This design was run with a modified .lib file in place of the original IHP SG13G2 PDK's. Gate delays, capacitances and power were changed (see the excerpt below), so these are not the results of the original IHP SG13G2. The PDK's .lef, .gds and wire RC files are unchanged.

--- src/rtl/cpu_pkg.sv ---
// rtl/cpu_pkg.sv - shared pipeline constants: register address width, fwd_src encoding, mul/div latencies
package cpu_pkg;
    localparam int REG_AW      = 5;

    localparam int FWD_RF      = 0;
    localparam int FWD_EX      = 1;
    localparam int FWD_MEM     = 2;
    localparam int FWD_WB      = 3;

    localparam int DEF_MUL_LAT = 2;
    localparam int DEF_DIV_LAT = 33;

    function automatic int max_int(input int a, input int b);
        return (a > b) ? a : b;
    endfunction
endpackage

--- src/rtl/hazard_md_timer.sv ---
// rtl/hazard_md_timer.sv - mul/div occupancy countdown; md_busy comes straight from the counter register
module hazard_md_timer
    import cpu_pkg::*;
#(
    parameter int MUL_LAT = DEF_MUL_LAT,
    parameter int DIV_LAT = DEF_DIV_LAT
) (
    input  logic clk,
    input  logic reset,
    input  logic de_valid,
    input  logic md_start,
    input  logic md_is_div,
    input  logic stall,
    output logic md_busy
);
    localparam int CW = $clog2(max_int(MUL_LAT, DIV_LAT) + 1);

    logic [CW-1:0] cnt_q;
    logic [CW-1:0] cnt_d;

    // A start is only taken when DE actually advances; a stalled start retries next cycle.
    always_comb begin
        cnt_d = cnt_q;
        if (de_valid && md_start && !stall) begin
            cnt_d = md_is_div ? CW'(DIV_LAT) : CW'(MUL_LAT);
        end else if (cnt_q != '0) begin
            cnt_d = cnt_q - CW'(1);
        end
    end

    always_ff @(posedge clk or posedge reset) begin
        if (reset) begin
            cnt_q <= '0;
        end else begin
            cnt_q <= cnt_d;
        end
    end

    assign md_busy = (cnt_q != '0);
endmodule

--- src/rtl/hazard_ctrl.sv ---
// rtl/hazard_ctrl.sv - DE-stage forwarding select, load-use and mul/div interlock
// Optional HAZ_PERF_EN adds perf_lu_cnt / perf_md_cnt stall counters.
module hazard_ctrl
    import cpu_pkg::*;
#(
    parameter int NUM_RD  = 2,
    parameter int NUM_FWD = 3,
    parameter int MUL_LAT = DEF_MUL_LAT,
    parameter int DIV_LAT = DEF_DIV_LAT,
    parameter int SRCW    = $clog2(NUM_FWD + 1)
) (
    input  logic                      clk,
    input  logic                      reset,
    input  logic                      de_valid,
    input  logic [NUM_RD-1:0]         rd_en,
    input  logic [REG_AW*NUM_RD-1:0]  rd_addr,
    input  logic                      md_use,
    input  logic                      md_start,
    input  logic                      md_is_div,
    input  logic [NUM_FWD-1:0]        stg_wen,
    input  logic [REG_AW*NUM_FWD-1:0] stg_waddr,
    input  logic [NUM_FWD-1:0]        stg_nrdy,
    output logic [SRCW*NUM_RD-1:0]    fwd_src,
    output logic                      stall,
    output logic                      pc_write,
    output logic                      ir_write,
    output logic                      md_busy
`ifdef HAZ_PERF_EN
    ,
    output logic [31:0]               perf_lu_cnt,
    output logic [31:0]               perf_md_cnt
`endif
);
    logic [NUM_RD-1:0] lu_port;
    logic              load_use;
    logic              md_stall;

    for (genvar gi = 0; gi < NUM_RD; gi++) begin : g_port
        logic [NUM_FWD-1:0] hit;
        logic [SRCW-1:0]    sel;
        logic               sel_nrdy;

        for (genvar gk = 0; gk < NUM_FWD; gk++) begin : g_stg
            assign hit[gk] = rd_en[gi]
                          && (rd_addr[REG_AW*gi +: REG_AW] != '0)
                          && stg_wen[gk]
                          && (stg_waddr[REG_AW*gk +: REG_AW] == rd_addr[REG_AW*gi +: REG_AW]);
        end

        // Scan farthest to nearest so the nearest hit overwrites and wins.
        always_comb begin
            sel      = SRCW'(FWD_RF);
            sel_nrdy = 1'b0;
            for (int k = NUM_FWD - 1; k >= 0; k--) begin
                if (hit[k]) begin
                    sel      = SRCW'(k + 1);
                    sel_nrdy = stg_nrdy[k];
                end
            end
        end

        assign fwd_src[SRCW*gi +: SRCW] = sel;
        assign lu_port[gi]              = sel_nrdy;
    end

    assign load_use = |lu_port;
    assign md_stall = de_valid & md_use & md_busy;
    assign stall    = de_valid & (load_use | md_stall);
    assign pc_write = ~stall;
    assign ir_write = ~stall;

    hazard_md_timer #(
        .MUL_LAT (MUL_LAT),
        .DIV_LAT (DIV_LAT)
    ) u_md_timer (
        .clk       (clk),
        .reset     (reset),
        .de_valid  (de_valid),
        .md_start  (md_start),
        .md_is_div (md_is_div),
        .stall     (stall),
        .md_busy   (md_busy)
    );

`ifdef HAZ_PERF_EN
    logic [31:0] perf_lu_q;
    logic [31:0] perf_md_q;

    always_ff @(posedge clk or posedge reset) begin
        if (reset) begin
            perf_lu_q <= '0;
            perf_md_q <= '0;
        end else begin
            if (de_valid && load_use) perf_lu_q <= perf_lu_q + 32'd1;
            if (md_stall)             perf_md_q <= perf_md_q + 32'd1;
        end
    end

    assign perf_lu_cnt = perf_lu_q;
    assign perf_md_cnt = perf_md_q;
`endif
endmodule

--- config.mk ---
export PLATFORM = ihp-sg13g2
export DESIGN_NAME = hazard_ctrl
export DESIGN_NICKNAME = d
export VERILOG_FILES = /design/src/rtl/cpu_pkg.sv /design/src/rtl/hazard_md_timer.sv /design/src/rtl/hazard_ctrl.sv
export SDC_FILE = /design/constraint.sdc
export NUM_CORES = 1
export LEC_CHECK = 0
export BUFFER_PORTS_ARGS = -buffer_cell sg13g2_buf_2
export CAP_MARGIN = 20
export CELL_PAD_IN_SITES_DETAIL_PLACEMENT = 0
export CELL_PAD_IN_SITES_GLOBAL_PLACEMENT = 1
export CORE_MARGIN = 25
export CORE_UTILIZATION = 32
export CTS_BUF_LIST = sg13g2_buf_2
export DETAILED_ROUTE_END_ITERATION = 10
export GPL_TIMING_DRIVEN = 0
export LIB_FILES = /design/modified/sg13g2_stdcell_typ_1p20V_25C.lib
export MAX_ROUTING_LAYER = Metal4
export PLACE_DENSITY = 0.87
export SYNTH_ARGS = -nofsm -noshare
export SYNTH_HDL_FRONTEND = slang
export SYNTH_SLANG_ARGS = --single-unit
--- constraint.sdc ---
create_clock -name clk -period 1.6 [get_ports clk]
set_input_delay 0.08 -clock clk [delete_from_list [all_inputs] [get_ports clk]]
set_output_delay 0.08 -clock clk [all_outputs]
set_load 0.005 [all_outputs]
--- ihp-sg13g2_excerpts/config.mk ---
# Some lines of ihp-sg13g2/config.mk
# A value set with ?= is a default, which the design's own settings replace.
export DONT_USE_CELLS += \
sg13g2_lgcp_1 \
sg13g2_sighold \
sg13g2_slgcp_1 \
sg13g2_dfrbp_2
export IO_PLACER_V ?= Metal2
export IO_PLACER_H ?= Metal3
export CORE_MARGIN ?= 17.5
export PLACE_DENSITY ?= 0.65
export MIN_ROUTING_LAYER    ?= Metal2
export MAX_ROUTING_LAYER    ?= Metal5
--- ihp-sg13g2_excerpts/tech.lef ---
# Some lines of ihp-sg13g2/lef/sg13g2_tech.lef
LAYER Metal1
  TYPE ROUTING ;
  DIRECTION HORIZONTAL ;
  PITCH 0.42 ;
  WIDTH 0.16 ;
END Metal1
LAYER Metal2
  TYPE ROUTING ;
  DIRECTION VERTICAL ;
  PITCH 0.48 ;
  WIDTH 0.20 ;
END Metal2
LAYER Metal3
  TYPE ROUTING ;
  DIRECTION HORIZONTAL ;
  PITCH 0.42 ;
  WIDTH 0.20 ;
END Metal3
LAYER Metal4
  TYPE ROUTING ;
  DIRECTION VERTICAL ;
  PITCH 0.48 ;
  WIDTH 0.20 ;
END Metal4
LAYER Metal5
  TYPE ROUTING ;
  DIRECTION HORIZONTAL ;
  PITCH 0.42 ;
  WIDTH 0.20 ;
END Metal5
# Some lines of ihp-sg13g2/lef/sg13g2_stdcell.lef
SITE CoreSite
  CLASS CORE ;
  SIZE 0.48 BY 3.78 ;
END CoreSite
--- ihp-sg13g2_excerpts/setRC.tcl ---
# Some lines of ihp-sg13g2/setRC.tcl
# kohm/um and pF/um, for estimates until the routed wires are extracted.
set_layer_rc -layer Metal2 -resistance 2.53519E-03 -capacitance 1.69121E-04
set_layer_rc -layer Metal3 -resistance 1.54329E-03 -capacitance 1.82832E-04
set_layer_rc -layer Metal4 -resistance 6.31424E-04 -capacitance 1.66454E-04
set_layer_rc -layer Metal5 -resistance 6.84051E-04 -capacitance 8.57431E-05
set_wire_rc -signal -resistance 2.07259E-03 -capacitance 1.73072E-04
set_wire_rc -clock -resistance 2.48603E-03 -capacitance 1.44812E-04
--- ihp-sg13g2_excerpts/modified/cells.lib ---
/* Modified .lib (not the original IHP SG13G2 values) */
/* Excerpt of the modified library that the flow read. Cells: for some kinds of gate, the type with
   the most instances after synthesis (run 1). Some cells of the worst setup path after synthesis
   (run 1) are included. Delay tables are given for some arcs of that path, cut to the rows and
   columns near its slews and loads. Of an arc's conditions, only those that set its delay on the
   path are kept. The other tables are samples, cut to their first index points. Everything else is
   left out. */
/* /design/modified/sg13g2_stdcell_typ_1p20V_25C.lib (modified) */
library (sg13g2_stdcell_typ_1p20V_25C) {
  delay_model : table_lookup;
  capacitive_load_unit (1,pf);
  leakage_power_unit : "1pW";
  time_unit : "1ns";
  voltage_unit : "1V";
  nom_voltage : 1.2;
  power_lut_template (POWER_7x7ds1) {
    variable_1 : input_transition_time;
    variable_2 : total_output_net_capacitance;
  }
  lu_table_template (TIMING_DELAY_7x7ds1) {
    variable_1 : input_net_transition;
    variable_2 : total_output_net_capacitance;
  }
  power_lut_template (passive_POWER_7x1ds1) {
    variable_1 : input_transition_time;
  }
  cell (sg13g2_a21oi_1) {
    area : 9.072;
    cell_leakage_power : 190.032;
    pin (Y) {
      direction : "output";
      function : "!((A1*A2)+B1)";
      max_capacitance : 0.3;
    }
    pin (A1) {
      direction : "input";
      capacitance : 0.00424963;
    }
    pin (A2) {
      direction : "input";
      capacitance : 0.00429978;
    }
    pin (B1) {
      direction : "input";
      capacitance : 0.00405839;
    }
  }
  cell (sg13g2_a21oi_2) {
    area : 14.5152;
    pin (Y) {
      direction : "output";
      function : "!((A1*A2)+B1)";
      max_capacitance : 0.6;
      timing () {
        related_pin : "A1";
        timing_sense : negative_unate;
        timing_type : combinational;
        cell_fall (TIMING_DELAY_7x7ds1) {
          index_1 ("0.0186, 0.0966, 0.174");
          index_2 ("0.001, 0.0468");
          values ( \
            "0.0317632, 0.117594", \
            "0.056077, 0.154581", \
            "0.0709855, 0.18699" \
          );
        }
      }
    }
    pin (A1) {
      direction : "input";
      capacitance : 0.00819639;
    }
    pin (A2) {
      direction : "input";
      capacitance : 0.00857319;
    }
    pin (B1) {
      direction : "input";
      capacitance : 0.00795256;
    }
  }
  cell (sg13g2_and2_1) {
    area : 9.072;
    cell_leakage_power : 287.605;
    pin (X) {
      direction : "output";
      function : "(A*B)";
      max_capacitance : 0.3;
      timing () {
        related_pin : "A";
        timing_sense : positive_unate;
        timing_type : combinational;
        cell_rise (TIMING_DELAY_7x7ds1) {
          index_1 ("0.0186, 0.0966, 0.174");
          index_2 ("0.001, 0.0234, 0.039");
          values ( \
            "0.0590048, 0.120223, 0.159119", \
            "0.0876536, 0.149738, 0.188566", \
            "0.106454, 0.169274, 0.208303" \
          );
        }
      }
    }
    pin (A) {
      direction : "input";
      capacitance : 0.00266969;
    }
    pin (B) {
      direction : "input";
      capacitance : 0.00266293;
    }
  }
  cell (sg13g2_buf_1) {
    area : 7.2576;
    cell_leakage_power : 159.96;
    pin (X) {
      direction : "output";
      function : "A";
      max_capacitance : 0.3;
      timing () {
        related_pin : "A";
        timing_sense : positive_unate;
        timing_type : combinational;
        cell_rise (TIMING_DELAY_7x7ds1) {
          index_1 ("0.0186, 0.0966, 0.174");
          index_2 ("0.001, 0.0234, 0.039");
          values ( \
            "0.0656052, 0.152216, 0.209736", \
            "0.109526, 0.196981, 0.254595", \
            "0.137, 0.225428, 0.282933" \
          );
        }
      }
    }
    pin (A) {
      direction : "input";
      capacitance : 0.00296504;
    }
  }
  cell (sg13g2_dfrbpq_1) {
    area : 48.9888;
    cell_leakage_power : 627.935;
    pin (Q) {
      direction : "output";
      function : "IQ";
      max_capacitance : 0.3;
      timing () {
        related_pin : "CLK";
        timing_sense : non_unate;
        timing_type : rising_edge;
        cell_rise (TIMING_DELAY_7x7ds1) {
          index_1 ("0.0186, 0.0966");
          index_2 ("0.001, 0.0234");
          values ( \
            "0.148496, 0.210478", \
            "0.184189, 0.246717" \
          );
        }
      }
    }
    pin (CLK) {
      direction : "input";
      capacitance : 0.00332362;
      internal_power () {
        rise_power (passive_POWER_7x1ds1) {
          index_1 ("0.0186, 0.0966, 0.174");
          values ( \
            "0.0141399, 0.0136454, 0.0136792" \
          );
        }
      }
    }
    pin (D) {
      direction : "input";
      capacitance : 0.00170354;
    }
    pin (RESET_B) {
      direction : "input";
      capacitance : 0.00610399;
    }
    ff (IQ,IQN) {
      clear : "RESET_B'";
      clocked_on : "CLK";
      next_state : "D";
    }
  }
  cell (sg13g2_inv_1) {
    area : 5.4432;
    cell_leakage_power : 149.318;
    pin (Y) {
      direction : "output";
      function : "!(A)";
      max_capacitance : 0.3;
      timing () {
        related_pin : "A";
        timing_sense : negative_unate;
        timing_type : combinational;
        cell_rise (TIMING_DELAY_7x7ds1) {
          index_1 ("0.0186, 0.0966, 0.174");
          index_2 ("0.001, 0.0234, 0.039");
          values ( \
            "0.0285849, 0.118007, 0.17811", \
            "0.0553684, 0.177057, 0.239555", \
            "0.0687484, 0.223832, 0.293619" \
          );
        }
      }
    }
    pin (A) {
      direction : "input";
      capacitance : 0.00298215;
    }
  }
  cell (sg13g2_mux2_1) {
    area : 18.144;
    cell_leakage_power : 485.288;
    pin (X) {
      direction : "output";
      function : "(!S*A0)+(S*A1)";
      max_capacitance : 0.3;
      timing () {
        related_pin : "S";
        timing_sense : negative_unate;
        timing_type : combinational;
        when : "(A0 * !A1)";
        cell_fall (TIMING_DELAY_7x7ds1) {
          index_1 ("0.174, 0.3294");
          index_2 ("0.001, 0.0234");
          values ( \
            "0.26864, 0.360223", \
            "0.311057, 0.402771" \
          );
        }
      }
    }
    pin (A0) {
      direction : "input";
      capacitance : 0.00344788;
    }
    pin (A1) {
      direction : "input";
      capacitance : 0.00357692;
    }
    pin (S) {
      direction : "input";
      capacitance : 0.00626238;
    }
  }
  cell (sg13g2_nand2_1) {
    area : 7.2576;
    cell_leakage_power : 159.241;
    pin (Y) {
      direction : "output";
      function : "!(A*B)";
      max_capacitance : 0.3;
      internal_power () {
        related_pin : "B";
        rise_power (POWER_7x7ds1) {
          index_1 ("0.0186, 0.0966, 0.174");
          index_2 ("0.001, 0.0234, 0.039");
          values ( \
            "0.00268541, 0.00288852, 0.00285454", \
            "0.0024754, 0.00270112, 0.00270827", \
            "0.00263556, 0.00261622, 0.00266731" \
          );
        }
      }
    }
    pin (A) {
      direction : "input";
      capacitance : 0.00297251;
    }
    pin (B) {
      direction : "input";
      capacitance : 0.00306746;
    }
  }
  cell (sg13g2_nand2b_1) {
    area : 9.072;
    pin (Y) {
      direction : "output";
      function : "!(!A_N*B)";
      max_capacitance : 0.3;
      timing () {
        related_pin : "A_N";
        timing_sense : positive_unate;
        timing_type : combinational;
        cell_rise (TIMING_DELAY_7x7ds1) {
          index_1 ("0.0186, 0.0966");
          index_2 ("0.001, 0.0234");
          values ( \
            "0.0599034, 0.135197", \
            "0.0982573, 0.174208" \
          );
        }
      }
    }
    pin (A_N) {
      direction : "input";
      capacitance : 0.00230945;
    }
    pin (B) {
      direction : "input";
      capacitance : 0.00311613;
    }
  }
  cell (sg13g2_nor4_1) {
    area : 10.8864;
    cell_leakage_power : 112.731;
    pin (Y) {
      direction : "output";
      function : "!(A+B+C+D)";
      max_capacitance : 0.3;
    }
    pin (A) {
      direction : "input";
      capacitance : 0.00343476;
    }
    pin (B) {
      direction : "input";
      capacitance : 0.00345345;
    }
    pin (C) {
      direction : "input";
      capacitance : 0.00341818;
    }
    pin (D) {
      direction : "input";
      capacitance : 0.00325748;
    }
  }
  cell (sg13g2_nor4_2) {
    area : 21.7728;
    pin (Y) {
      direction : "output";
      function : "!(A+B+C+D)";
      max_capacitance : 0.6;
      timing () {
        related_pin : "B";
        timing_sense : negative_unate;
        timing_type : combinational;
        cell_rise (TIMING_DELAY_7x7ds1) {
          index_1 ("0.0186, 0.0966, 0.174");
          index_2 ("0.001, 0.0468, 0.078");
          values ( \
            "0.0819295, 0.293531, 0.435607", \
            "0.101464, 0.314089, 0.456449", \
            "0.114179, 0.330439, 0.4731" \
          );
        }
      }
    }
    pin (A) {
      direction : "input";
      capacitance : 0.00662271;
    }
    pin (B) {
      direction : "input";
      capacitance : 0.00657473;
    }
    pin (C) {
      direction : "input";
      capacitance : 0.00652287;
    }
    pin (D) {
      direction : "input";
      capacitance : 0.00636407;
    }
  }
  cell (sg13g2_o21ai_1) {
    area : 9.072;
    cell_leakage_power : 193.759;
    pin (Y) {
      direction : "output";
      function : "!((A1+A2)*B1)";
      max_capacitance : 0.3;
      timing () {
        related_pin : "A2";
        timing_sense : negative_unate;
        timing_type : combinational;
        cell_rise (TIMING_DELAY_7x7ds1) {
          index_1 ("0.0186, 0.0966");
          index_2 ("0.001, 0.0234");
          values ( \
            "0.0725199, 0.268291", \
            "0.108993, 0.31247" \
          );
        }
      }
    }
    pin (A1) {
      direction : "input";
      capacitance : 0.0047876;
    }
    pin (A2) {
      direction : "input";
      capacitance : 0.00474365;
    }
    pin (B1) {
      direction : "input";
      capacitance : 0.00455767;
    }
  }
  cell (sg13g2_or4_1) {
    area : 14.5152;
    pin (X) {
      direction : "output";
      function : "(A+B+C+D)";
      max_capacitance : 0.3;
      timing () {
        related_pin : "A";
        timing_sense : positive_unate;
        timing_type : combinational;
        cell_fall (TIMING_DELAY_7x7ds1) {
          index_1 ("0.0186, 0.0966, 0.174");
          index_2 ("0.001, 0.0234, 0.039");
          values ( \
            "0.197504, 0.28969, 0.333216", \
            "0.225261, 0.317423, 0.361712", \
            "0.245283, 0.338109, 0.382025" \
          );
        }
      }
    }
    pin (A) {
      direction : "input";
      capacitance : 0.00354535;
    }
    pin (B) {
      direction : "input";
      capacitance : 0.0034211;
    }
    pin (C) {
      direction : "input";
      capacitance : 0.00337621;
    }
    pin (D) {
      direction : "input";
      capacitance : 0.00326374;
    }
  }
  cell (sg13g2_or4_2) {
    area : 16.3296;
    cell_leakage_power : 256.828;
    pin (X) {
      direction : "output";
      function : "(A+B+C+D)";
      max_capacitance : 0.6;
    }
    pin (A) {
      direction : "input";
      capacitance : 0.00351805;
    }
    pin (B) {
      direction : "input";
      capacitance : 0.00341833;
    }
    pin (C) {
      direction : "input";
      capacitance : 0.003375;
    }
    pin (D) {
      direction : "input";
      capacitance : 0.00325794;
    }
  }
  cell (sg13g2_xnor2_1) {
    area : 14.5152;
    cell_leakage_power : 420.697;
    pin (Y) {
      direction : "output";
      function : "!(A^B)";
      max_capacitance : 0.3;
      timing () {
        related_pin : "A";
        timing_sense : non_unate;
        timing_type : combinational;
        cell_rise (TIMING_DELAY_7x7ds1) {
          index_1 ("0.0186, 0.0966");
          index_2 ("0.001, 0.0234, 0.039");
          values ( \
            "0.0489565, 0.167773, 0.248712", \
            "0.073744, 0.196725, 0.277991" \
          );
        }
      }
      internal_power () {
        related_pin : "B";
        rise_power (POWER_7x7ds1) {
          index_1 ("0.0186, 0.0966, 0.174");
          index_2 ("0.001, 0.0234, 0.039");
          values ( \
            "0.011057, 0.011011, 0.0107602", \
            "0.0105883, 0.0108074, 0.0107542", \
            "0.010596, 0.0108268, 0.0107504" \
          );
        }
      }
    }
    pin (A) {
      direction : "input";
      capacitance : 0.00787051;
    }
    pin (B) {
      direction : "input";
      capacitance : 0.00712363;
    }
  }
}
The following results are with the modified .lib, not the original.
* Yosys cells after proc, flatten, opt, wreduce, memory -nomap -nowiden
Cells that the tools add are included.
** Cells by class
- Reduce and logical (&&, ||, !) cells :: 22
- Mux-type cells :: 15
- Eq/ne operators :: 6
- $add $sub $neg :: 1
- Bitwise gates (word level) :: 5
** Operators with widths (count)
- $eq 5x5->1 :: 6
- $mux 6 :: 3
- $logic_and 1x1->1 :: 16
- $mux 2 :: 6
- $reduce_bool 5->1 :: 2
- $mux 1 :: 6
- $reduce_bool 6->1 :: 1
- $sub 6x1->6 const B :: 1
- $and 1x1->1 :: 3
- $reduce_bool 2->1 :: 1
- $reduce_or 2->1 :: 1
- $logic_not 1->1 :: 1
- $not 1->1 :: 1
- $or 1x1->1 :: 1
** Storage, ports and cells
- Output and inout bits :: 8
- Word-level logic and storage cells :: 50
- Input bits :: 39
- Register bits :: 6

* Longest topological paths before layout
Gate-level depths: netlist (run 1).
- Depth in word-level cells :: 13
- Mapped depth :: 9

* Modules after synthesis
Synthesis (run 1) repeated with hierarchy kept, for this count alone.
** Second synthesis, totals
- Cell total of the unflattened synthesis :: 121
- Area, all modules :: 1556.6 sq um
** By module, submodules not included
- hazard_ctrl :: area an instance 987.0 sq um, cells an instance 85, times used 1
- hazard_md_timer :: area an instance 569.7 sq um, cells an instance 36, times used 1

* Worst setup path before layout (run 1)
OpenSTA, ideal clock, no wires.
- Kind :: input to register
- From :: input port rd_addr[2]
- To :: register u_md_timer.cnt_q[1]
- Arrival time :: 1.359 ns
- Required time :: 1.480 ns
- Library setup time :: 0.120 ns
- Setup slack :: 0.121 ns
- Stages on the path :: 7
- Cells stage by stage :: or4_1 > o21ai_1 > or3_2 > nand2b_1 > a21oi_2 > nor4_2 > mux2_1
** Between the ends
- Word-level cells in the longest chain between the ends :: 13
** RTL lines
- start, declared :: line hazard_ctrl.sv:16 : input logic [REG_AW*NUM_RD-1:0] rd_addr,
- $reduce_bool 5->1 :: line hazard_ctrl.sv:45 : && (rd_addr[REG_AW*gi +: REG_AW] != '0)
- $logic_and 1x1->1 :: line hazard_ctrl.sv:45
- $logic_and 1x1->1 :: line hazard_ctrl.sv:46 : && stg_wen[gk]
- $logic_and 1x1->1 :: line hazard_ctrl.sv:47 : && (stg_waddr[REG_AW*gk +: REG_AW] == rd_addr[REG_AW*gi +: REG_AW]);
- $mux 1 (2 in a row) :: line hazard_ctrl.sv:55 : if (hit[k]) begin
- $mux 1 * :: line hazard_ctrl.sv:55
- $reduce_or 2->1 * :: line hazard_ctrl.sv:66 : assign load_use = |lu_port;
- $or 1x1->1 * :: line hazard_ctrl.sv:68 : assign stall = de_valid & (load_use | md_stall);
- $and 1x1->1 * :: line hazard_ctrl.sv:68
- $logic_not 1->1 * :: line hazard_md_timer.sv:24 : if (de_valid && md_start && !stall) begin
- $logic_and 1x1->1 * :: line hazard_md_timer.sv:24
- $mux 6 or $reduce_bool 2->1 (tied branches)
- end signal, assigned :: line hazard_md_timer.sv:35 : cnt_q <= cnt_d;
- end, declared :: line hazard_md_timer.sv:18 : logic [CW-1:0] cnt_q;
Every way passes the cells marked *; elsewhere a longest branch is shown, timed or not.
A chain may end at the register's enable or synchronous reset.

* Worst setup path after layout (run 1)
- From :: input port rd_addr[2]
- To :: output port stall
** Between the ends
- Word-level cells in the longest chain between the ends :: 10
** RTL lines
- $reduce_bool 5->1 :: line hazard_ctrl.sv:45
- $logic_and 1x1->1 :: line hazard_ctrl.sv:45
- $logic_and 1x1->1 :: line hazard_ctrl.sv:46
- $logic_and 1x1->1 :: line hazard_ctrl.sv:47
- $mux 1 (2 in a row) :: line hazard_ctrl.sv:55
- $mux 1 * :: line hazard_ctrl.sv:55
- $reduce_or 2->1 * :: line hazard_ctrl.sv:66
- $or 1x1->1 * :: line hazard_ctrl.sv:68
- $and 1x1->1 * :: line hazard_ctrl.sv:68
- end, declared :: line hazard_ctrl.sv:24 : output logic stall,
Marks and branches as above.

* The excerpt's cells in the synthesized netlist (run 1)
** Cells by type
- xnor2_1 :: count 22, area 319.3 sq um
- nand2_1 :: count 10, area 72.6 sq um
- a21oi_1 :: count 7, area 63.5 sq um
- inv_1 :: count 7, area 38.1 sq um
- dfrbpq_1 :: count 6, area 293.9 sq um
- o21ai_1 :: count 5, area 45.4 sq um
- nor4_1 :: count 4, area 43.5 sq um
- mux2_1 :: count 3, area 54.4 sq um
- nand2b_1 :: count 3, area 27.2 sq um
- and2_1 :: count 2, area 18.1 sq um
- nor4_2 :: count 1, area 21.8 sq um
- or4_2 :: count 1, area 16.3 sq um
- a21oi_2 :: count 1, area 14.5 sq um
- or4_1 :: count 1, area 14.5 sq um
- buf_1 :: count 1, area 7.3 sq um
- other types (12) :: count 33, area 379.2 sq um
- total :: count 107, area 1429.7 sq um

* Slew, load and delay along the worst setup path after synthesis (run 1)
OpenSTA, ideal clock, no wires.
** Start of the path
- Kind :: input to register
- Input arrival :: 0.0800 ns
** Arc by arc
- or4_1 :: pins A->X, transitions fall->fall, slew at the input 0.0000 ns, load 0.0045 pF, cell delay 0.2052 ns, output arrival 0.2852 ns
- o21ai_1 :: pins A2->Y, transitions fall->rise, slew at the input 0.0496 ns, load 0.0139 pF, cell delay 0.2015 ns, output arrival 0.4867 ns
- or3_2 :: pins A->X, transitions rise->rise, slew at the input 0.2144 ns, load 0.0136 pF, cell delay 0.1939 ns, output arrival 0.6806 ns
- nand2b_1 :: pins A_N->Y, transitions rise->rise, slew at the input 0.0517 ns, load 0.0081 pF, cell delay 0.1002 ns, output arrival 0.7808 ns
- a21oi_2 :: pins A1->Y, transitions rise->fall, slew at the input 0.0644 ns, load 0.0101 pF, cell delay 0.0645 ns, output arrival 0.8454 ns
- nor4_2 :: pins B->Y, transitions fall->rise, slew at the input 0.0500 ns, load 0.0300 pF, cell delay 0.2242 ns, output arrival 1.0696 ns
- mux2_1 :: pins S->X, transitions rise->fall, slew at the input 0.2378 ns, load 0.0017 pF, cell delay 0.2890 ns, output arrival 1.3586 ns
** End of the path
- Arrival time :: 1.3586 ns
- Required time :: 1.4798 ns
- Setup slack :: 0.1212 ns

The following results are with the modified .lib, not the original.
==> results.py, run 1 <==
metrics = {
    "power": {
        "cellLeakagePower_nw": 328.1,
        "seq_pwr_share": 0.496,
        "vdd.ir_drop.worst_mv": 1.071,
        "switchingPower_mw": 0.2363,
        "internal_power_mw": 0.6029,
        "power.share.switching": 0.2815,
        "power_frac_comb": 0.411,
        "clockPowerShare": 0.093,
        "power.density_cell_area_nw_per_um2": 414.6,
    },
    "clock_tree": {
        "numClockSinks": 6,
        "clock_latency_ns": 0.21,
        "cts.hold.buffers_added": 0,
        "clkTransAtPathRegs_ns": 0.06,
        "root_buffer": "sg13g2_buf_2",
        "tritoncts": "done",
        "cts_max_path_buffers": 2,
        "htree_levels": 1,
        "numCtsBuffers": 3,
    },
    "place": {
        "portBuffers": 46,
        "detailed_place_hpwl_microns": 3693,
        "gp_congestion": 0.7220,
        "dp.cells": 153,
    },
    "cells_and_area": {
        "multi_input_logic_area_sq_um": 1132,
        "num-nets-final": 208,
        "postLayoutCoreUtil": 0.4757,
        "synthToLayoutAreaGrowth_pct": 41.62,
        "final_layout_size_suffix_gt1_frac": 0.3832,
        "largest_register_ffs": 6,
        "post_layout_cell_count": 167,
        "final.fill_count": 277,
        "diodes": 0,
        "top_register": "u_md_timer.cnt_q",
        "sequential_cell_area_sq_um": 293.9,
        "reg_top3": "u_md_timer.cnt_q x6",
    },
    "logic_synthesis": {
        "synth.avg_cell_area_sq_um": 13.36,
        "yosys_warnings": 1,
        "yosys_register_bits": 6,
        "yosysSeqAreaShare": 0.2056,
        "ys.flop_type": "sg13g2_dfrbpq_1",
        "yosys.cell_types.count": 27,
        "post_synth_instance_area_sq_um": 1430,
        "syn_inst": 107,
        "mappedNetlistNets": 146,
    },
    "timing": {
        "timing.final.hold_violations": 0,
        "max_clock_freq_mhz": 654.5,
        "rsz0062_at_grt": "no",
        "slew-limit-headroom": 0.8933,
        "worst_slew_pin_slew_ns": 0.2675,
        "finClkSkew_ns": 0.001976,
        "maxSlewViolCount": 0,
        "final.min_clock_period_ns": 1.528,
        "timing.setup.tns_ns": 0,
        "final_min_period_over_clock_period": 0.9550,
        "fanout_violations": 0,
        "fin_hold_ws_ns": 0.1635,
        "setup_viol": 0,
    },
    "min_path": {
        "worst_hold_path.num_cells": 2,
        "min-delay-path-class": "input port to register",
        "worstHoldStart": "md_is_div",
        "holdPathEnd": "u_md_timer.cnt_q[0]$_DFFE_PP0P_",
    },
    "worst_setup_path": {
        "worst_flop_to_flop_path_startpoint": "u_md_timer.cnt_q[0]$_DFFE_PP0P_",
        "setup.worst_path.end_class": "output pin",
        "regToRegSetupSlack_ns": 0.09,
        "crit_fanout": 4,
        "timing.critical_path.from_type": "input port",
        "arrival_ns": 1.45,
        "required_ns": 1.52,
        "worstReg2RegEnd": "u_md_timer.cnt_q[5]$_DFFE_PP0P_",
        "critPathKind": "input port to output pin",
        "worst_r2r_path_depth": 8,
    },
    "detailed_routing": {
        "drt.antenna.violating_nets": 0,
        "wirelength_microns": 4358,
        "viasPerCell": 5.359,
        "detail_route.drc_violations": 0,
        "drt-initial-drc-count": 54,
        "drt-pass1-iter-count": 4,
        "average_routed_wire_per_standard_cell_microns": 26.10,
        "num_vias": 895,
    },
    "job": {
        "maxCapViolations": 0,
    },
    "floorplan": {
        "nWellTaps": 0,
        "initial_core_util": 0.3359,
        "ios": 47,
        "die-area_sq_um": 13650,
        "die_x_microns": 116.8,
        "core_area_sq_um": 4257,
        "die_height_microns": 116.8,
        "num_rows": 17,
    },
    "global_route": {
        "first_pass_grt_wire_length_microns": 6350,
        "grt_antenna_before_repair": 0,
        "grt_use_total": 0.05885,
        "pin_count_of_the_biggest_net_entering_global_routing": 7,
        "first_global_vias": 949,
        "grt_remaining_overflow": 0,
    },
    "run_status": {
        "run_status": "finished, final reports clean",
    },
}
worst max path at each step:
| stage | start | cells past startpoint | slack (ns) | to |
|---|---|---|---|---|
| after global placement | rd_addr[1] | 8 | -0.18 | u_md_timer.cnt_q[5]$_DFFE_PP0P_ |
| after global routing | rd_addr[7] | 11 | 0.003 | fwd_src[2] |
| after detailed placement | rd_addr[1] | 8 | -0.24 | u_md_timer.cnt_q[5]$_DFFE_PP0P_ |
| after CTS | rd_addr[2] | 9 | 0.002 | u_md_timer.cnt_q[5]$_DFFE_PP0P_ |
| after floorplan | rd_addr[2] | 7 | 0.12 | u_md_timer.cnt_q[1]$_DFFE_PP0P_ |
| final | rd_addr[2] | 10 | 0.07 | stall |
cell usage after synthesis (3+ instances only):
| cell | n | area (sq um) |
|---|---|---|
| sg13g2_nor2_1 | 3 | 21.77 |
| sg13g2_o21ai_1 | 5 | 45.36 |
| sg13g2_dfrbpq_1 | 6 | 293.9 |
| sg13g2_xor2_1 | 8 | 116.1 |
| sg13g2_nand4_1 | 6 | 65.32 |
| sg13g2_nor2b_1 | 3 | 27.22 |
| sg13g2_nor3_1 | 4 | 36.29 |
| sg13g2_a21oi_1 | 7 | 63.50 |
| sg13g2_xnor2_1 | 22 | 319.3 |
| sg13g2_mux2_1 | 3 | 54.43 |
| sg13g2_nand2b_1 | 3 | 27.22 |
| sg13g2_nand2_1 | 10 | 72.58 |
| sg13g2_inv_1 | 7 | 38.10 |
| sg13g2_nor4_1 | 4 | 43.55 |
cell type report:
type                            count  area share
Timing Repair Buffer               58      0.2599
Sequential cell                     6      0.1452
Clock buffer                        3     0.01344
Inverter                            8     0.02240
Multi-Input combinational cell     92      0.5591
metrics by stage:
stage | instance area, sq um | total power, mW | setup WS [ns]
floorplan | 1430 | 0.6263 | 0.1212
global placement | 1847 | 0.7259 | -0.1776
detailed placement | 1847 | 0.7349 | -0.2380
CTS | 1974 | 0.8228 | 0.002016
global route | 2025 | 0.8847 | 0.003389
finish | 2025 | 0.8395 | 0.07207
power groups by stage:
stage	clock, mW	sequential, mW	combinational [mW]
CTS	0.0778	0.416	0.329
global placement	0	0.415	0.310
detailed placement	0	0.418	0.317
floorplan	0	0.411	0.215
finish	0.0778	0.416	0.345
global route	0.0856	0.422	0.378
cell usage in the layout, fill, tap and decap left out, types with 2 or more instances in the layout:
cell type | netlist | final
sg13g2_a21o_1 | 2 | 2
sg13g2_a21oi_1 | 7 | 6
sg13g2_a21oi_2 | 1 | 2
sg13g2_and2_1 | 2 | 2
sg13g2_buf_1 | 1 | 12
sg13g2_buf_2 | 0 | 45
sg13g2_buf_4 | 0 | 4
sg13g2_dfrbpq_1 | 6 | 6
sg13g2_inv_1 | 7 | 7
sg13g2_mux2_1 | 3 | 3
sg13g2_nand2_1 | 10 | 10
sg13g2_nand2b_1 | 3 | 3
sg13g2_nand4_1 | 6 | 6
sg13g2_nor2_1 | 3 | 3
sg13g2_nor2b_1 | 3 | 3
sg13g2_nor2b_2 | 2 | 2
sg13g2_nor3_2 | 0 | 3
sg13g2_nor4_1 | 4 | 2
sg13g2_nor4_2 | 1 | 3
sg13g2_o21ai_1 | 5 | 5
sg13g2_xnor2_1 | 22 | 22
sg13g2_xor2_1 | 8 | 8
logic make-up (layout without fill, tap and decap cells):
family                 after synthesis  count (layout)  synth area share
AO/OA/AOI/OAI                       16              16            0.1142
flip-flops                           6               6            0.2056
multiplexers                         3               3           0.03807
buffers and inverters                9              69           0.03680
AND/OR/NAND/NOR                     43              43            0.3008
XOR/XNOR                            30              30            0.3046
worst max-delay path, cell delays in order:
cell and delay, ns:
sg13g2_buf_4 0.10, sg13g2_or4_1 0.24, sg13g2_o21ai_1 0.25, sg13g2_or3_2 0.19, sg13g2_nand4_1 0.13, sg13g2_o21ai_1 0.15
sg13g2_nor3_2 0.06, sg13g2_buf_1 0.09, sg13g2_nor2b_1 0.04, sg13g2_buf_2 0.10
routing by layer:
layer   vias to the layer above  global-route usage  wire length [microns]
Metal1                      493                   -                      -
Metal2                      398              0.1083                   2365
Metal3                        4             0.06605                   1972
Metal4                        0                   0                     19
Metal5                        -                   -                      0
repair_timing:
action / 4_1_cts / 5_1_grt
gates cloned: 0 / 0
gates resized for setup: 7 / 3
setup buffers: 8 / 4
pin swaps: 9 / 5
setup endpoints to repair: 5 / 7
(Power assumes the default switching activity.)
==> run 2, diff against run 1 <==
--- a/config.mk
+++ b/config.mk
@@ -10,13 +10,15 @@
 export CELL_PAD_IN_SITES_DETAIL_PLACEMENT = 0
 export CELL_PAD_IN_SITES_GLOBAL_PLACEMENT = 1
 export CORE_MARGIN = 25
-export CORE_UTILIZATION = 32
+export CORE_UTILIZATION = 35
 export CTS_BUF_LIST = sg13g2_buf_2
+export CTS_CLUSTER_SIZE = 8
 export DETAILED_ROUTE_END_ITERATION = 10
 export GPL_TIMING_DRIVEN = 0
 export LIB_FILES = /design/modified/sg13g2_stdcell_typ_1p20V_25C.lib
 export MAX_ROUTING_LAYER = Metal4
-export PLACE_DENSITY = 0.87
+export PLACE_DENSITY = 0.9
+export SLEW_MARGIN = 20
 export SYNTH_ARGS = -nofsm -noshare
 export SYNTH_HDL_FRONTEND = slang
 export SYNTH_SLANG_ARGS = --single-unit
==> constraint.sdc (replaced) <==
create_clock -name clk -period 1.5 [get_ports clk]
set_input_delay 0.075 -clock clk [delete_from_list [all_inputs] [get_ports clk]]
set_output_delay 0.075 -clock clk [all_outputs]
set_load 0.005 [all_outputs]
The following results are with the modified .lib, not the original.
==> results.py, run 2 (synthesized netlist as in run 1, its figures left out) <==
metrics = {
    "run_status": {
        "run_status": "finished, final reports clean",
    },
    "floorplan": {
        "nWellTaps": 0,
        "die_x_microns": 113.9,
        "num_rows": 16,
        "initial_core_util": 0.3731,
        "die-area_sq_um": 12980,
        "die_height_microns": 113.9,
        "ios": 47,
        "core_area_sq_um": 3832,
    },
    "worst_setup_path": {
        "timing.critical_path.from_type": "input port",
        "setup.worst_path.end_class": "output pin",
        "critPathKind": "input port to output pin",
        "crit_fanout": 4,
        "arrival_ns": 1.38,
        "required_ns": 1.42,
    },
    "timing": {
        "finClkSkew_ns": 0.001453,
        "maxSlewViolCount": 0,
        "fanout_violations": 0,
        "final_min_period_over_clock_period": 0.9683,
        "rsz0062_at_grt": "yes",
        "setup_viol": 0,
        "worst_slew_pin_slew_ns": 0.2616,
        "max_clock_freq_mhz": 688.5,
        "final.min_clock_period_ns": 1.453,
        "fin_hold_ws_ns": 0.1488,
        "slew-limit-headroom": 0.8957,
        "timing.final.hold_violations": 0,
    },
    "cells_and_area": {
        "multi_input_logic_area_sq_um": 1114,
        "post_layout_cell_count": 173,
        "top_register": "u_md_timer.cnt_q",
        "synthToLayoutAreaGrowth_pct": 49.24,
        "postLayoutCellArea_sq_um": 2134,
        "num-nets-final": 214,
        "reg_top3": "u_md_timer.cnt_q x6",
        "leading_cell_type_in_the_layout_fill_and_taps_excluded": "sg13g2_buf_2",
        "sequential_cell_area_sq_um": 295.7,
        "final.fill_count": 226,
        "final_layout_size_suffix_gt1_frac": 0.3642,
        "largest_register_ffs": 6,
        "final_cell_mix": "sg13g2_buf_2 (43), sg13g2_xnor2_1 (22), sg13g2_buf_1 (18), sg13g2_nand2_1 (10), sg13g2_xor2_1 (8)",
        "diodes": 0,
    },
    "global_route": {
        "first_global_vias": 1004,
        "grt_use_total": 0.06366,
        "pin_count_of_the_biggest_net_entering_global_routing": 7,
        "grt_antenna_before_repair": 0,
        "first_pass_grt_wire_length_microns": 6400,
        "grt_remaining_overflow": 0,
    },
    "clock_tree": {
        "numClockSinks": 6,
        "numCtsBuffers": 3,
        "htree_levels": 1,
        "cts_max_path_buffers": 2,
        "clkTransAtPathRegs_ns": 0.06,
        "tritoncts": "done",
        "root_buffer": "sg13g2_buf_2",
        "cts.hold.buffers_added": 0,
        "clock_latency_ns": 0.21,
    },
    "detailed_routing": {
        "drt-pass1-iter-count": 4,
        "detail_route.drc_violations": 0,
        "drt-initial-drc-count": 59,
        "wirelength_microns": 4321,
        "average_routed_wire_per_standard_cell_microns": 24.98,
        "viasPerCell": 5.237,
        "num_vias": 906,
        "drt.antenna.violating_nets": 0,
    },
    "power": {
        "power.density_cell_area_nw_per_um2": 437.7,
        "vdd.ir_drop.worst_mv": 2.494,
        "cellLeakagePower_nw": 257.2,
    },
    "place": {
        "portBuffers": 46,
        "detailed_place_hpwl_microns": 3595,
        "dp.cells": 153,
        "gp_congestion": 0.7227,
        "dpl_cell_area_sq_um": 1847,
    },
    "min_path": {
        "min-delay-path-class": "input port to register",
    },
    "job": {
        "maxCapViolations": 0,
    },
}
==> run 2: cell types whose count changed in the layout (fill, tap and decap cells not counted), sizes merged <==
cell  previous run  this run
buf             61        67
==> run 2: path summary, 6_finish.rpt <==
check | end | depth (start not counted) | slack (ns) | start
max | ir_write | 9 | 0.05 | rd_addr[4]
min | u_md_timer.cnt_q[0]$_DFFE_PP0P_ | 2 | 0.15 | md_is_div
max reg2reg | u_md_timer.cnt_q[5]$_DFFE_PP0P_ | 8 | 0.05 | u_md_timer.cnt_q[0]$_DFFE_PP0P_
min reg2reg | u_md_timer.cnt_q[3]$_DFFE_PP0P_ | 2 | 0.34 | u_md_timer.cnt_q[3]$_DFFE_PP0P_
max in group asynchronous | u_md_timer.cnt_q[3]$_DFFE_PP0P_ | 2 | 1.17 | reset
min in group asynchronous | u_md_timer.cnt_q[0]$_DFFE_PP0P_ | 2 | 0.31 | reset
==> run 2: where the power goes <==
| group | total, mW | switching, mW | internal [mW] |
|---|---|---|---|
| clock network | 0.0837 | 0.0422 | 0.0412 |
| logic | 0.403 | 0.181 | 0.221 |
| registers | 0.447 | 0.0400 | 0.407 |
==> run 2: layout make-up <==
class	instances	share of cell area
multi-input combinational	92	0.5221
timing repair buffer	64	0.3053
sequential	6	0.1386
inverter	8	0.02126
clock buffer	3	0.01276
==> run 2: worst max-delay path, cell delays in order <==
cell	delay [ns]
sg13g2_buf_16	0.08
sg13g2_or4_1	0.22
sg13g2_o21ai_1	0.23
sg13g2_or3_2	0.18
sg13g2_nand4_1	0.14
sg13g2_o21ai_1	0.14
sg13g2_nor3_1	0.07
sg13g2_nand2b_1	0.12
sg13g2_buf_2	0.13
==> run 2: metrics by stage <==
stage               worst slack [ns]  utilization  TNS (ns)  power (mW)
finish                       0.04749       0.5568         0      0.9339
detailed placement           -0.3068       0.4820    -1.442      0.7872
CTS                         0.005585       0.5232         0      0.9036
global route                 -0.1211       0.5568   -0.3869      0.9917
global placement             -0.2922       0.4820    -1.318      0.7734
floorplan                    0.02622            -         0      0.6680
==> run 2: repair_timing <==
action                                  CTS  global route
gates resized for setup                   7             9
pin swaps                                11             6
cloned                                    0             0
endpoints found under the setup margin    6             8
setup buffers                            12             6
endpoints found under the hold margin     0             0
==> run 2: layer usage <==
metal	GRT usage	part of all wire	wire length, microns	vias to the layer above
Metal1	-	-	-	506
Metal2	0.1136	0.54	2334	385
Metal5	-	0	0	-
Metal3	0.07418	0.44	1914	15
Metal4	0	0.017	73	0
